**config.mk**
```make
export PLATFORM = ihp-sg13g2
export DESIGN_NAME = mdu_ctrl
export DESIGN_NICKNAME = d
export VERILOG_FILES = /design/src/rtl/mdu_ctrl_pkg.sv /design/src/rtl/mdu_div_step.sv /design/src/rtl/mdu_ctrl.sv
export SDC_FILE = /design/constraint.sdc
export NUM_CORES = 1
export LEC_CHECK = 0
export BUFFER_PORTS_ARGS = -buffer_cell sg13g2_buf_1
export CAP_MARGIN = 15
export CORE_MARGIN = 20
export CORE_UTILIZATION = 55
export CTS_CLUSTER_DIAMETER = 200
export DETAILED_ROUTE_END_ITERATION = 6
export PLACE_DENSITY = 0.87
export SLEW_MARGIN = 20
export SYNTH_ARGS = -nofsm -noshare
export SYNTH_HDL_FRONTEND = slang
export SYNTH_SLANG_ARGS = --single-unit
```
**constraint.sdc**
```tcl
create_clock -name clk -period 5.2 [get_ports clk]
set_input_delay 0.52 -clock clk [delete_from_list [all_inputs] [get_ports clk]]
set_output_delay 0.52 -clock clk [all_outputs]
set_load 0.02 [all_outputs]
```
**src/rtl/mdu_ctrl_pkg.sv**
```systemverilog
// mdu_ctrl_pkg: opcodes, FSM states and bad-op result shared by the multiply/divide sequencer.
// MDU_DIV_EN selects whether DIV/REM count as valid operations.
package mdu_ctrl_pkg;
    localparam logic [7:0]  ALU_OPCODE_MUL   = 8'h20;
    localparam logic [7:0]  ALU_OPCODE_DIV   = 8'h21;
    localparam logic [7:0]  ALU_OPCODE_REM   = 8'h22;
    localparam logic [15:0] MDU_BADOP_RESULT = 16'h00fe;

    typedef enum logic [1:0] {
        MDU_ST_IDLE = 2'd0,
        MDU_ST_CALC = 2'd1,
        MDU_ST_DONE = 2'd2
    } mdu_st_e;

    function automatic logic op_valid(input logic [7:0] op);
`ifdef MDU_DIV_EN
        return op == ALU_OPCODE_MUL || op == ALU_OPCODE_DIV || op == ALU_OPCODE_REM;
`else
        return op == ALU_OPCODE_MUL;
`endif
    endfunction
endpackage

```
**src/rtl/mdu_div_step.sv**
```systemverilog
// mdu_div_step: one combinational restoring-division step; exists only when MDU_DIV_EN is defined.
`ifdef MDU_DIV_EN
module mdu_div_step #(
    parameter int WIDTH = 16
) (
    input  logic [WIDTH:0]   rem_i,
    input  logic             bit_i,
    input  logic [WIDTH-1:0] div_i,
    output logic [WIDTH:0]   rem_o,
    output logic             q_o
);
    logic [WIDTH+1:0] shifted, diff;
    assign shifted = {rem_i, bit_i};
    assign diff    = shifted - {2'b00, div_i};
    assign q_o     = ~diff[WIDTH+1];
    assign rem_o   = q_o ? diff[WIDTH:0] : shifted[WIDTH:0];
endmodule
`endif

```
**src/rtl/mdu_ctrl.sv**
```systemverilog
// mdu_ctrl: multi-cycle multiply/divide sequencer that stalls the pipeline for WIDTH iterations.
// DIV/REM are available only when MDU_DIV_EN is defined; otherwise they return the bad-op result.
module mdu_ctrl
    import mdu_ctrl_pkg::*;
#(
    parameter int WIDTH = 16,
    parameter int CNT_W = 5
) (
    input  logic             clk,
    input  logic             rst,
    input  logic             mdui_start,
    input  logic [7:0]       mdui_alu_opcode,
    input  logic [WIDTH-1:0] mdui_op1,
    input  logic [WIDTH-1:0] mdui_op2,
    input  logic [3:0]       mdui_wreg_addr,
    input  logic             mdui_flush,
    output logic             mduo_stall,
    output logic             mduo_done,
    output logic [WIDTH-1:0] mduo_result,
    output logic [3:0]       mduo_wreg_addr
);
    mdu_st_e          state_q, state_d;
    logic [WIDTH-1:0] a_q, a_d, b_q, b_d, res_q, res_d;
    logic [WIDTH:0]   acc_q, acc_d;
    logic [CNT_W-1:0] cnt_q, cnt_d;
    logic [7:0]       op_q;
    logic [3:0]       wreg_q;
    logic             go, accept, bad, last;

    assign go     = state_q == MDU_ST_IDLE && mdui_start && !mdui_flush;
    assign accept = go && op_valid(mdui_alu_opcode);
    assign bad    = go && !op_valid(mdui_alu_opcode);
    assign last   = state_q == MDU_ST_CALC && cnt_q == CNT_W'(1);

`ifdef MDU_DIV_EN
    logic [WIDTH:0] div_rem;
    logic           div_q;
    mdu_div_step #(.WIDTH(WIDTH)) u_div_step (
        .rem_i (acc_q),
        .bit_i (a_q[WIDTH-1]),
        .div_i (b_q),
        .rem_o (div_rem),
        .q_o   (div_q)
    );
`endif

    always_ff @(posedge clk or negedge rst) begin
        if (!rst) state_q <= MDU_ST_IDLE;
        else      state_q <= state_d;
    end

    always_comb begin
        state_d = mdui_flush                ? MDU_ST_IDLE :
                  state_q == MDU_ST_IDLE    ? (accept ? MDU_ST_CALC : (bad ? MDU_ST_DONE : MDU_ST_IDLE)) :
                  state_q == MDU_ST_CALC    ? (last ? MDU_ST_DONE : MDU_ST_CALC) : MDU_ST_IDLE;
    end

    always_comb begin
        mduo_stall     = accept || (state_q == MDU_ST_CALC && !mdui_flush);
        mduo_done      = state_q == MDU_ST_DONE && !mdui_flush;
        mduo_result    = res_q;
        mduo_wreg_addr = wreg_q;
    end

    // a_q holds multiplicand (shifting left) or dividend that becomes the quotient
    always_comb begin
        a_d   = a_q;
        b_d   = b_q;
        acc_d = acc_q;
        cnt_d = cnt_q;
        res_d = res_q;
        if (accept) begin
            a_d   = mdui_op1;
            b_d   = mdui_op2;
            acc_d = '0;
            cnt_d = CNT_W'(WIDTH);
        end else if (state_q == MDU_ST_CALC) begin
            cnt_d = cnt_q - CNT_W'(1);
            if (op_q == ALU_OPCODE_MUL) begin
                acc_d = acc_q + (WIDTH+1)'(b_q[0] ? a_q : '0);
                a_d   = a_q << 1;
                b_d   = b_q >> 1;
            end
`ifdef MDU_DIV_EN
            else begin
                acc_d = div_rem;
                a_d   = {a_q[WIDTH-2:0], div_q};
            end
`endif
            if (last) res_d = op_q == ALU_OPCODE_DIV ? a_d : acc_d[WIDTH-1:0];
        end else if (bad) begin
            res_d = WIDTH'(MDU_BADOP_RESULT);
        end
    end

    always_ff @(posedge clk or negedge rst) begin
        if (!rst) begin
            a_q    <= '0;
            b_q    <= '0;
            acc_q  <= '0;
            cnt_q  <= '0;
            res_q  <= '0;
            op_q   <= '0;
            wreg_q <= '0;
        end else begin
            a_q   <= a_d;
            b_q   <= b_d;
            acc_q <= acc_d;
            cnt_q <= cnt_d;
            res_q <= res_d;
            if (accept) op_q <= mdui_alu_opcode;
            if (go) wreg_q <= mdui_wreg_addr;
        end
    end
endmodule

```
# After elaboration in Yosys (flattened, before gate mapping)
# Index checks and enable logic that the tools add are counted.
[word_totals]
elab_cells = 57
regBits = 84
inputBits = 48
out_inout_bits = 22
[op_classes]
bitwise = 1
n_eq_ne = 7
reduce_logical = 16
add_sub_neg = 2
n_mux = 22
[op_table]
columns = ["cell", "count"]
rows = [
  ["16-bit two-way mux", 11],
  ["17-bit two-way mux", 3],
  ["8-bit by 6-bit equality test with 1-bit output (second input constant)", 3],
  ["17-bit by 16-bit adder with 17-bit output", 1],
  ["2-bit two-way mux", 6],
  ["5-bit two-way mux", 2],
  ["1-bit logical AND", 7],
  ["2-bit nonzero test", 3],
  ["5-bit by 1-bit equality test with 1-bit output (second input constant)", 1],
  ["5-bit by 1-bit subtractor with 5-bit output (second input constant)", 1],
  ["3-bit AND reduction", 1],
  ["2-bit by 1-bit equality test with 1-bit output (second input constant)", 1],
  ["2-bit equality test (second input constant)", 1],
  ["1-bit zero test", 2],
  ["2-bit zero test", 1],
  ["2-bit inequality test (second input constant)", 1],
  ["2-bit AND reduction", 1],
  ["1-bit logical OR", 1],
  ["1-bit inverter", 1],
]

# Longest topological paths before layout
# Gate-level depths: netlist of run 1.
[depth]
word_depth = 8
depth_mapped = 13
mapped_depth_nobuf = 11

# Worst setup path before layout of run 1
# Ideal clock, no wire load.
[synth_path]
path_type = "input to output"
start = "input port mdui_alu_opcode[6]"
end = "output port mduo_stall"
path_stages = 7
required_ns = 4.680
arrival_time_ns = 1.299
setup_slack_ns = 3.381
n_path_buf = 2
cell_sequence = "nor4_1 nand4_1 nor2_1 buf_1 nor2_1 buf_8 nor2_1"
[synth_between]
elab_chain_len = 3
[synth_rtl]
columns = ["element", "line", "rtl"]
rows = [
  ["start: declaration", "mdu_ctrl.sv:12", "input logic [7:0] mdui_alu_opcode,"],
  ["8-bit by 6-bit equality test with 1-bit output", "mdu_ctrl_pkg.sv:19", "return op == ALU_OPCODE_MUL;"],
  ["1-bit logical AND", "mdu_ctrl.sv:31", "assign accept = go && op_valid(mdui_alu_opcode);"],
  ["1-bit logical OR", "mdu_ctrl.sv:59", "mduo_stall = accept || (state_q == MDU_ST_CALC && !mdui_flush);"],
  ["end: declaration", "mdu_ctrl.sv:17", "output logic mduo_stall,"],
]
# No other way between the ends.

# Final worst setup path of run 1
[layout_path]
start = "register op_q[3]"
end = "register b_q[8]"
[layout_between]
elab_chain_len = 3
[layout_rtl]
columns = ["element", "line", "rtl"]
rows = [
  ["start: declaration", "mdu_ctrl.sv:26", "logic [7:0] op_q;"],
  ["start signal: assignment", "mdu_ctrl.sv:111", "if (accept) op_q <= mdui_alu_opcode;"],
  ["8-bit by 6-bit equality test with 1-bit output", "mdu_ctrl.sv:79", "if (op_q == ALU_OPCODE_MUL) begin"],
  ["2-bit nonzero test (no source line)", "n/a", ""],
  ["2-bit AND reduction (no source line)", "n/a", ""],
  ["end signal: assignment", "mdu_ctrl.sv:99", "b_q <= '0;"],
  ["end signal: assignment", "mdu_ctrl.sv:107", "b_q <= b_d;"],
  ["end: declaration", "mdu_ctrl.sv:23", "logic [WIDTH-1:0] a_q, a_d, b_q, b_d, res_q, res_d;"],
]
# No other way between the ends.
# A chain may end at the register's enable or synchronous reset.

==> flow_metrics.tcl, run 1 <==
set metrics [dict create \
    cts_root_buf "buf_4" \
    min_path_cells 1 \
    worst_hold_path_type "reg -> reg" \
    violations "max-fanout violations" \
    crit_required_ns 5.42 \
    n_antenna_cell 0 \
    drtPass1Iterations 6 \
    synth-seq-area-share 0.429 \
    fin_area_mm2 0.0101 \
    wl_metal3_um 6910 \
    power_mw 1.40 \
    clock_sinks 83 \
    final_cell_mix "124 x buf_1, 99 x nand2_1, 83 x dfrbpq_1, 74 x o21ai_1, 45 x a21oi_1" \
    ys_types 38 \
    tightest_slew_ns 0.397 \
    rows 34 \
    status "finished with violations" \
    ir_drop_v 0.00174 \
    holdPathEnd "op_q[3]" \
    path_max_fanout 8 \
    layout_commonest_cell "buf_1" \
    fin_skew_ns 0.00432 \
    cts_tree "built" \
    initialDrtViolationCount 385 \
    yosys_warnings 1 \
    synth_top_cell_by_area "dfrbpq_1" \
    multi_input_area_mm2 0.00448 \
    tap_cells 0 \
    finalHoldViolCount 0 \
    cts.clk_slew.worst_paths_ns 0.04 \
    worstSetupPathType "reg -> reg" \
    endpoint_kind "flip-flop" \
    numCtsBuffers 17 \
    ant_nets 0 \
    seqCellArea_mm2 0.00407 \
    start_util 0.563 \
    grt_pass1_wl_um 29700 \
    worst_slew_margin_rel 0.842 \
    cp-start-kind "flip-flop" \
    post-route-period-util 0.410 \
    portBuffers 69 \
    routed-wl-metal4_um 1030 \
    synth_area_mm2 0.00949 \
    drv_cap 0 \
    worstReg2RegStart "op_q[3]" \
    fin_ws_ns 3.07 \
    slew_viol_final 0 \
    preCtsSetupSlack_ns 2.86 \
    dieArea_mm2 0.0294 \
    nets 765 \
    postCtsSetupRepairBufs 0 \
    antenna_found_initial 0 \
    min_period_ns 2.13 \
    dp_hpwl_um 14500 \
    synth_flop_cell "dfrbpq_1" \
    cp.arrival_ns 2.35 \
    clk_latency_ns 0.34 \
    fin_setup_tns_ns 0 \
    wl_um 18600 \
    p_leak_nw 477 \
    grt_pass1_vias 4664 \
    ctsResizeCount 0 \
    routed.top_layer "Metal5" \
    reg2regPathDepth 10 \
    synth_area_leaders "dfrbpq_1 43%, nand2_1 7.6%, o21ai_1 7.1%" \
    synth_top_area_frac 0.429 \
    grt-ovfl-total 0 \
    drt-metal2-wl_um 10600 \
    fin_hold_ws_ns 0.277 \
    cts_max_level 4 \
    die_y_um 171 \
    syn2layout_area_growth_pct 5.93 \
    power_density_mw_per_mm2 139 \
    wire_per_inst_um 25.6 \
    n_fill_cell 903 \
    reg2reg_to "b_q[8]" \
    cts_buffer_depth 2 \
    reg2reg_slack_ns 3.07 \
    synth_fp_nets 683 \
    syn_avg_cell_area_um2 14.9 \
    postCtsHoldBufs 0 \
    dpl_cell_area_mm2 0.00959 \
    drcViolationCount 0 \
    setup_viol 0 \
    synth-seq-cells 83 \
    syn_inst 635 \
    place.gp.congestion 0.490 \
    viasPerCell 6.56 \
    drv_fanout 1 \
    rsz0062_at_grt "false" \
    maxClockFrequency_mhz 469 \
    grt_max_degree 17 \
    hp-start "op_q[3]" \
    grt_usage 0.0877 \
    die_w_um 171 \
    core_area_mm2 0.0168 \
    route.vias.total 4773 \
    boundaryPins 70 \
    drive_gt1_frac 0.0522 \
]
==> report_power, final <==
part | internal [mW] | switching (mW)
logic | 0.0467 | 0.0674
registers | 0.848 | 0.0198
clock network | 0.240 | 0.176
total | 1.13 | 0.263
==> cell type report <==
cell class,instances,share of cell area
clock buffer,17,0.0390
multi-input combinational,467,0.446
clock inverter,13,0.00704
sequential,83,0.405
inverter,24,0.0137
timing repair buffer,124,0.0895
==> cell families after synthesis <==
group	synth area share
AND/OR/NAND/NOR	0.233
buffers and inverters	0.0989
AO/OA/AOI/OAI	0.191
XOR/XNOR	0.0352
multiplexers	0.0136
flip-flops	0.429
==> worst max-delay path, stage by stage (launching register included) <==
cell,delay (ns)
dfrbpq_1,0.18
nor4_1,0.16
nand3_1,0.31
nand2b_1,0.31
nor2_1,0.28
buf_1,0.19
buf_1,0.17
buf_1,0.18
nor2b_1,0.06
a21oi_1,0.09
o21ai_1,0.07
==> worst max-delay path by stage <==
| stage | startpoint | to | depth (start not counted) |
|---|---|---|---|
| after floorplan | mdui_alu_opcode[6] | mduo_stall | 7 |
| after global routing | op_q[3] | b_q[5] | 10 |
| after detailed placement | mdui_flush | a_q[2] | 11 |
| after global placement | mdui_flush | a_q[2] | 11 |
| final | op_q[3] | b_q[8] | 10 |
| after CTS | b_q[0] | mduo_result[14] | 11 |
==> per-layer routing <==
metal | track usage | up-vias
Metal4 | 0.00126 | 6
Metal3 | 0.120 | 185
Metal2 | 0.245 | 2171
Metal1 | - | 2411
Metal5 | 0 | -
==> flip-flops by register name, summed over array words and instances (netlist names) <==
register / cells
acc_q: 16
mduo_wreg_addr: 4
mduo_result: 16
state_q: 2
b_q: 16
cnt_q: 5
op_q: 8
a_q: 16
==> synth_stat cells (11+ instances only) <==
cell	instances
inv_1	20
a21oi_1	45
nor3_1	11
buf_1	27
buf_8	12
o21ai_1	74
a22oi_1	30
nand2_1	99
and2_1	15
dfrbpq_1	83
nand3_1	27
a21o_1	15
nor2_1	39
buf_2	11
nor2b_1	21
xnor2_1	14
==> stage by stage <==
| stage | instances | util |
|---|---|---|
| 2_1_floorplan | 635 | - |
| 3_3_place_gp | 698 | 0.569 |
| 3_5_place_dp | 698 | 0.569 |
| 4_1_cts | 728 | 0.597 |
| 5_1_grt | 728 | 0.597 |
| 6_report | 728 | 0.597 |
(Power assumes the default switching activity.)
==> run 2: changes to the inputs <==
==> constraint.sdc (replaced) <==
create_clock -name clk -period 2.1 [get_ports clk]
set_input_delay 0.21 -clock clk [delete_from_list [all_inputs] [get_ports clk]]
set_output_delay 0.21 -clock clk [all_outputs]
set_load 0.02 [all_outputs]
==> run 2 against run 1 <==
- the flow still finishes with violations (max-fanout violations)
- final cell count grew 1.5%
- register-to-register slack lost 3.0 ns
- global-route usage is essentially flat
- largest power group unchanged
- sequential share of layout area shrank 0.49 points
- flip-flop and latch count is the same
- critical endpoint is now acc_q[15]
- maximum frequency grew 7.4%
- sequential power grew 150%
- first-iteration DRC count shrank 14%
- die area is the same
- non-clock buffer count grew 11
==> flow_metrics.tcl, run 2 (synthesis gave the netlist of run 1 again) <==
set metrics [dict create \
    status "finished with violations" \
    violations "max-fanout violations" \
    layout_commonest_cell "buf_1" \
    grt_usage 0.0881 \
    final_cell_mix "127 x buf_1, 99 x nand2_1, 83 x dfrbpq_1, 74 x o21ai_1, 45 x a21oi_1" \
    tap_cells 0 \
    post-route-period-util 0.946 \
    cp.depth 12 \
    drv_fanout 1 \
    grt_pass1_vias 4565 \
    cts.clk_slew.worst_paths_ns 0.03 \
    path_max_fanout 8 \
    startpoint "b_q[0]" \
    drive_gt1_frac 0.0622 \
    n_antenna_cell 0 \
    core_area_mm2 0.0168 \
    min_period_ns 1.99 \
    reg2regPathDepth 12 \
    numCtsBuffers 17 \
    dp_cells 706 \
    drcViolationCount 0 \
    slew_viol_final 0 \
    fin_area_mm2 0.0102 \
    cts_root_buf "buf_4" \
    fin_setup_tns_ns 0 \
    dp_hpwl_um 15000 \
    drt-metal2-wl_um 10800 \
    place.gp.congestion 0.491 \
    n_fill_cell 871 \
    worst_slew_margin_rel 0.874 \
    reg2reg_to "acc_q[15]" \
    max_stage_delay_ns 0.26 \
    worstSetupPathType "reg -> reg" \
    syn2layout_area_growth_pct 7.23 \
    cts_buffer_depth 2 \
    crit_family "simple AND/OR/NAND/NOR gates" \
    rsz0062_at_grt "false" \
    ir_drop_v 0.00459 \
    endpoint "acc_q[15]" \
    clock_sinks 83 \
    drtPass1Iterations 4 \
    crit_slowest_cell "dfrbpq_1" \
    start_util 0.563 \
    stdcell_count 739 \
    wire_per_inst_um 25.9 \
    boundaryPins 70 \
    power_mw 3.45 \
    dieArea_mm2 0.0294 \
    viasPerCell 6.58 \
    path_buf_inv 1 \
    nets 776 \
    tightest_slew_ns 0.316 \
    cts_max_level 4 \
    fin_hold_ws_ns 0.0256 \
    wl_metal3_um 6920 \
    routed-wl-metal4_um 1450 \
    die_y_um 171 \
    maxClockFrequency_mhz 503 \
    endpoint_kind "flip-flop" \
    setup_viol 0 \
    cp.arrival_ns 2.21 \
    worstReg2RegStart "b_q[0]" \
    drv_cap 0 \
    route.vias.total 4859 \
    die_w_um 171 \
    crit_required_ns 2.32 \
    cp_cell_sequence "buf_2 -> a21oi_2 -> nor4_2 -> and4_1 -> a22oi_1 -> a22oi_1 -> nor3_2 -> nor2_1 -> nor3_2 -> mux2_2 -> a21o_1 -> a21o_1" \
    p_leak_nw 477 \
    worst_hold_path_type "in -> reg" \
    grt_max_degree 17 \
    grt_pass1_wl_um 29600 \
    cp-start-kind "flip-flop" \
    rows 34 \
    grt-ovfl-total 0 \
    fin_skew_ns 0.00783 \
    portBuffers 69 \
    finalHoldViolCount 0 \
    power_density_mw_per_mm2 339 \
    clk_latency_ns 0.34 \
    preCtsSetupSlack_ns 0.118 \
    cts_tree "built" \
    initialDrtViolationCount 332 \
    dpl_cell_area_mm2 0.00969 \
    reg2reg_slack_ns 0.11 \
    ant_nets 0 \
    antenna_found_initial 0 \
    fin_util 0.604 \
    wl_um 19100 \
    fin_ws_ns 0.112 \
]
-- run 2: what timing repair did --
action / 4_1_cts / 5_1_grt
hold endpoints to repair: 0 / 0
setup buffers: 0 / 3
gates resized for setup: 0 / 1
hold buffers: 0 / 0
endpoints found under the setup margin: 0 / 4
-- run 2: cell type report --
| class | instances | area [µm²] | area share |
|---|---|---|---|
| Clock buffer | 17 | 392 | 0.0385 |
| Sequential cell | 83 | 4070 | 0.400 |
| Multi-Input combinational cell | 467 | 4480 | 0.441 |
| Clock inverter | 13 | 70.8 | 0.00696 |
| Inverter | 24 | 138 | 0.0136 |
| Timing Repair Buffer | 135 | 1020 | 0.101 |
-- run 2: power by group --
group / total, mW / switching, mW / internal, mW
combinational: 0.285 / 0.167 / 0.118
clock: 1.02 / 0.426 / 0.593
sequential: 2.15 / 0.0498 / 2.10
-- run 2: worst register-to-register path, stage delays in order, from the launching register on --
cell,delay [ns]
dfrbpq_1,0.26
buf_2,0.17
a21oi_2,0.05
nor4_2,0.24
and4_1,0.21
a22oi_1,0.16
a22oi_1,0.14
nor3_2,0.07
nor2_1,0.10
nor3_2,0.06
mux2_2,0.17
a21o_1,0.13
a21o_1,0.11
-- run 2: how the worst min path moves through the flow --
stage / to / slack [ns] / cells after the start / startpoint
floorplan: op_q[7] / 0.25 / 1 / op_q[7]
global placement: op_q[7] / 0.26 / 1 / op_q[7]
detailed placement: op_q[7] / 0.27 / 1 / op_q[7]
CTS: b_q[3] / 0.004 / 3 / mdui_op2[3]
global route: b_q[15] / 0.003 / 3 / mdui_op2[15]
finish: b_q[3] / 0.03 / 3 / mdui_op2[3]
-- run 2: routing by layer --
layer / GRT usage / share of wire / vias to the layer above
Metal5: 0 / 0 / -
Metal4: 0.00614 / 0.075 / 0
Metal1: - / - / 2426
Metal2: 0.250 / 0.56 / 2202
Metal3: 0.114 / 0.36 / 231
==> run 3: changes to the inputs <==
--- a/config.mk
+++ b/config.mk
@@ -12,6 +12,7 @@
 export CTS_CLUSTER_DIAMETER = 200
 export DETAILED_ROUTE_END_ITERATION = 6
 export PLACE_DENSITY = 0.87
+export SETUP_SLACK_MARGIN = 0.2
 export SLEW_MARGIN = 20
 export SYNTH_ARGS = -nofsm -noshare
 export SYNTH_HDL_FRONTEND = slang
==> run 3 against run 2 <==
- the run still ends with max-fanout violations unresolved
- via count rose by 1.5%
- count of clock-buffer cells in the layout is the same
- sequential share of layout area fell by 0.22 points
- total power is 0.36% higher
==> flow_metrics.tcl, run 3 (synthesis gave the netlist of run 1 again) <==
set metrics [dict create \
    fin_util 0.612 \
    final_cell_mix "139 x buf_1, 98 x nand2_1, 74 x o21ai_1, 68 x dfrbpq_1, 44 x a21oi_1" \
    grt_usage 0.0887 \
    holdPathEnd "b_q[3]" \
    portBuffers 69 \
    nets 787 \
    grtUsagemetal3 0.114 \
    initialDrtViolationCount 407 \
    slew_viol_final 0 \
    cp-start-kind "flip-flop" \
    metal2_usage 0.251 \
    route.vias.total 4932 \
    rows 34 \
    drtPass1Iterations 4 \
    place.gp.congestion 0.491 \
    cts.clk_slew.worst_paths_ns 0.03 \
    grt-ovfl-total 0 \
    n_antenna_cell 0 \
    grt_pass1_vias 4583 \
    path_max_fanout 7 \
    crit_required_ns 2.32 \
    worstReg2RegStart "acc_q[4]" \
    p_leak_nw 471 \
    cp.arrival_ns 2.06 \
    core_area_mm2 0.0168 \
    post-route-period-util 0.875 \
    finalHoldViolCount 0 \
    viasPerCell 6.58 \
    ant_nets 0 \
    cts_max_level 4 \
    reg2reg_slack_ns 0.26 \
    worst_slew_margin_rel 0.870 \
    die_w_um 171 \
    reg2regPathDepth 11 \
    worst_hold_path_type "in -> reg" \
    boundaryPins 70 \
    start_util 0.563 \
    reg2reg_to "acc_q[15]" \
    dp_hpwl_um 15000 \
    antenna_found_initial 0 \
    numCtsBuffers 17 \
    clk_latency_ns 0.34 \
    violations "max-fanout violations" \
    grt_pass1_wl_um 29800 \
    hp-start "mdui_op2[3]" \
    drcViolationCount 0 \
    rsz0062_at_grt "true" \
    clock_sinks 83 \
    status "finished with violations" \
    tightest_slew_ns 0.325 \
    setup_viol 0 \
    cts_tree "built" \
    ir_drop_v 0.00463 \
    endpoint_kind "flip-flop" \
    grt.metal4_usage 0.00677 \
    die_y_um 171 \
    maxClockFrequency_mhz 544 \
    power_density_mw_per_mm2 336 \
    syn2layout_area_growth_pct 8.55 \
    dieArea_mm2 0.0294 \
    tap_cells 0 \
    wl_um 19500 \
    layout_commonest_cell "buf_1" \
    min_path_cells 3 \
    drv_fanout 1 \
    drive_gt1_frac 0.0840 \
    cts_root_buf "buf_4" \
    fin_setup_tns_ns 0 \
    grt_max_degree 17 \
    min_period_ns 1.84 \
    cts_buffer_depth 2 \
    drv_cap 0 \
    wire_per_inst_um 26.0 \
    fin_skew_ns 0.00960 \
    top_usage_layer "Metal2" \
    worstSetupPathType "reg -> reg" \
]
==> run 3: worst max-delay path: stages (launching register included) <==
cell and delay, ns:
dfrbpq_2 0.21, o21ai_1 0.12, a221oi_1 0.16, a21o_1 0.15, a22oi_1 0.16, a21oi_1 0.13, nor3_2 0.15, nor2_1 0.09
nor3_2 0.10, mux2_2 0.22, a21o_1 0.13, a21o_1 0.11
==> run 3: worst max-delay path by stage <==
stage / from / endpoint / slack (ns) / cells after the start
after floorplan: acc_q[4] / acc_q[15] / 0.44 / 13
after global placement: acc_q[4] / acc_q[15] / 0.24 / 11
after detailed placement: b_q[0] / acc_q[15] / 0.12 / 12
after CTS: acc_q[4] / acc_q[15] / 0.20 / 11
after global routing: acc_q[4] / acc_q[15] / 0.16 / 11
final: acc_q[4] / acc_q[15] / 0.26 / 11
==> run 3: metrics by stage <==
| step | cell area, µm² | setup slack (ns) | total power, mW | hold WS (ns) | std cells |
|---|---|---|---|---|---|
| final | 10300 | 0.262 | 3.46 | 0.0238 | 750 |
| after global routing | 10300 | 0.165 | 3.57 | 0.00324 | 750 |
| after CTS | 10200 | 0.204 | 3.46 | 0.00443 | 739 |
| after detailed placement | 9690 | 0.118 | 2.44 | 0.266 | 706 |
| after global placement | 9690 | 0.245 | 2.43 | 0.263 | 706 |
| after floorplan | 9490 | 0.436 | 2.37 | 0.254 | 635 |
==> run 3: layer usage <==
layer / share of wire / wire length, µm / vias to the layer above
Metal4: 0.076 / 1480 / 2
Metal1: - / - / 2448
Metal2: 0.56 / 11000 / 2244
Metal5: 0.00087 / 17 / -
Metal3: 0.36 / 7020 / 238
==> run 3: where the power goes <==
part           internal, mW  switching [mW]
registers              2.10          0.0501
clock network         0.593           0.428
logic                 0.121           0.169
==> run 3: cell type report <==
cell class | count | area, µm²
fill | 865 | 6540
sequential | 83 | 4090
clock inverter | 13 | 70.8
inverter | 24 | 138
clock buffer | 17 | 392
multi-input combinational | 467 | 4500
timing repair buffer | 146 | 1100
==> run 3: timing repair <==
item | in CTS | in global routing
endpoints found under the setup margin | 4 | 13
resized for setup | 1 | 18
hold endpoints to repair | 0 | 0
hold buffers | 0 | 0
pin swaps | 2 | 10
setup buffers | 3 | 11
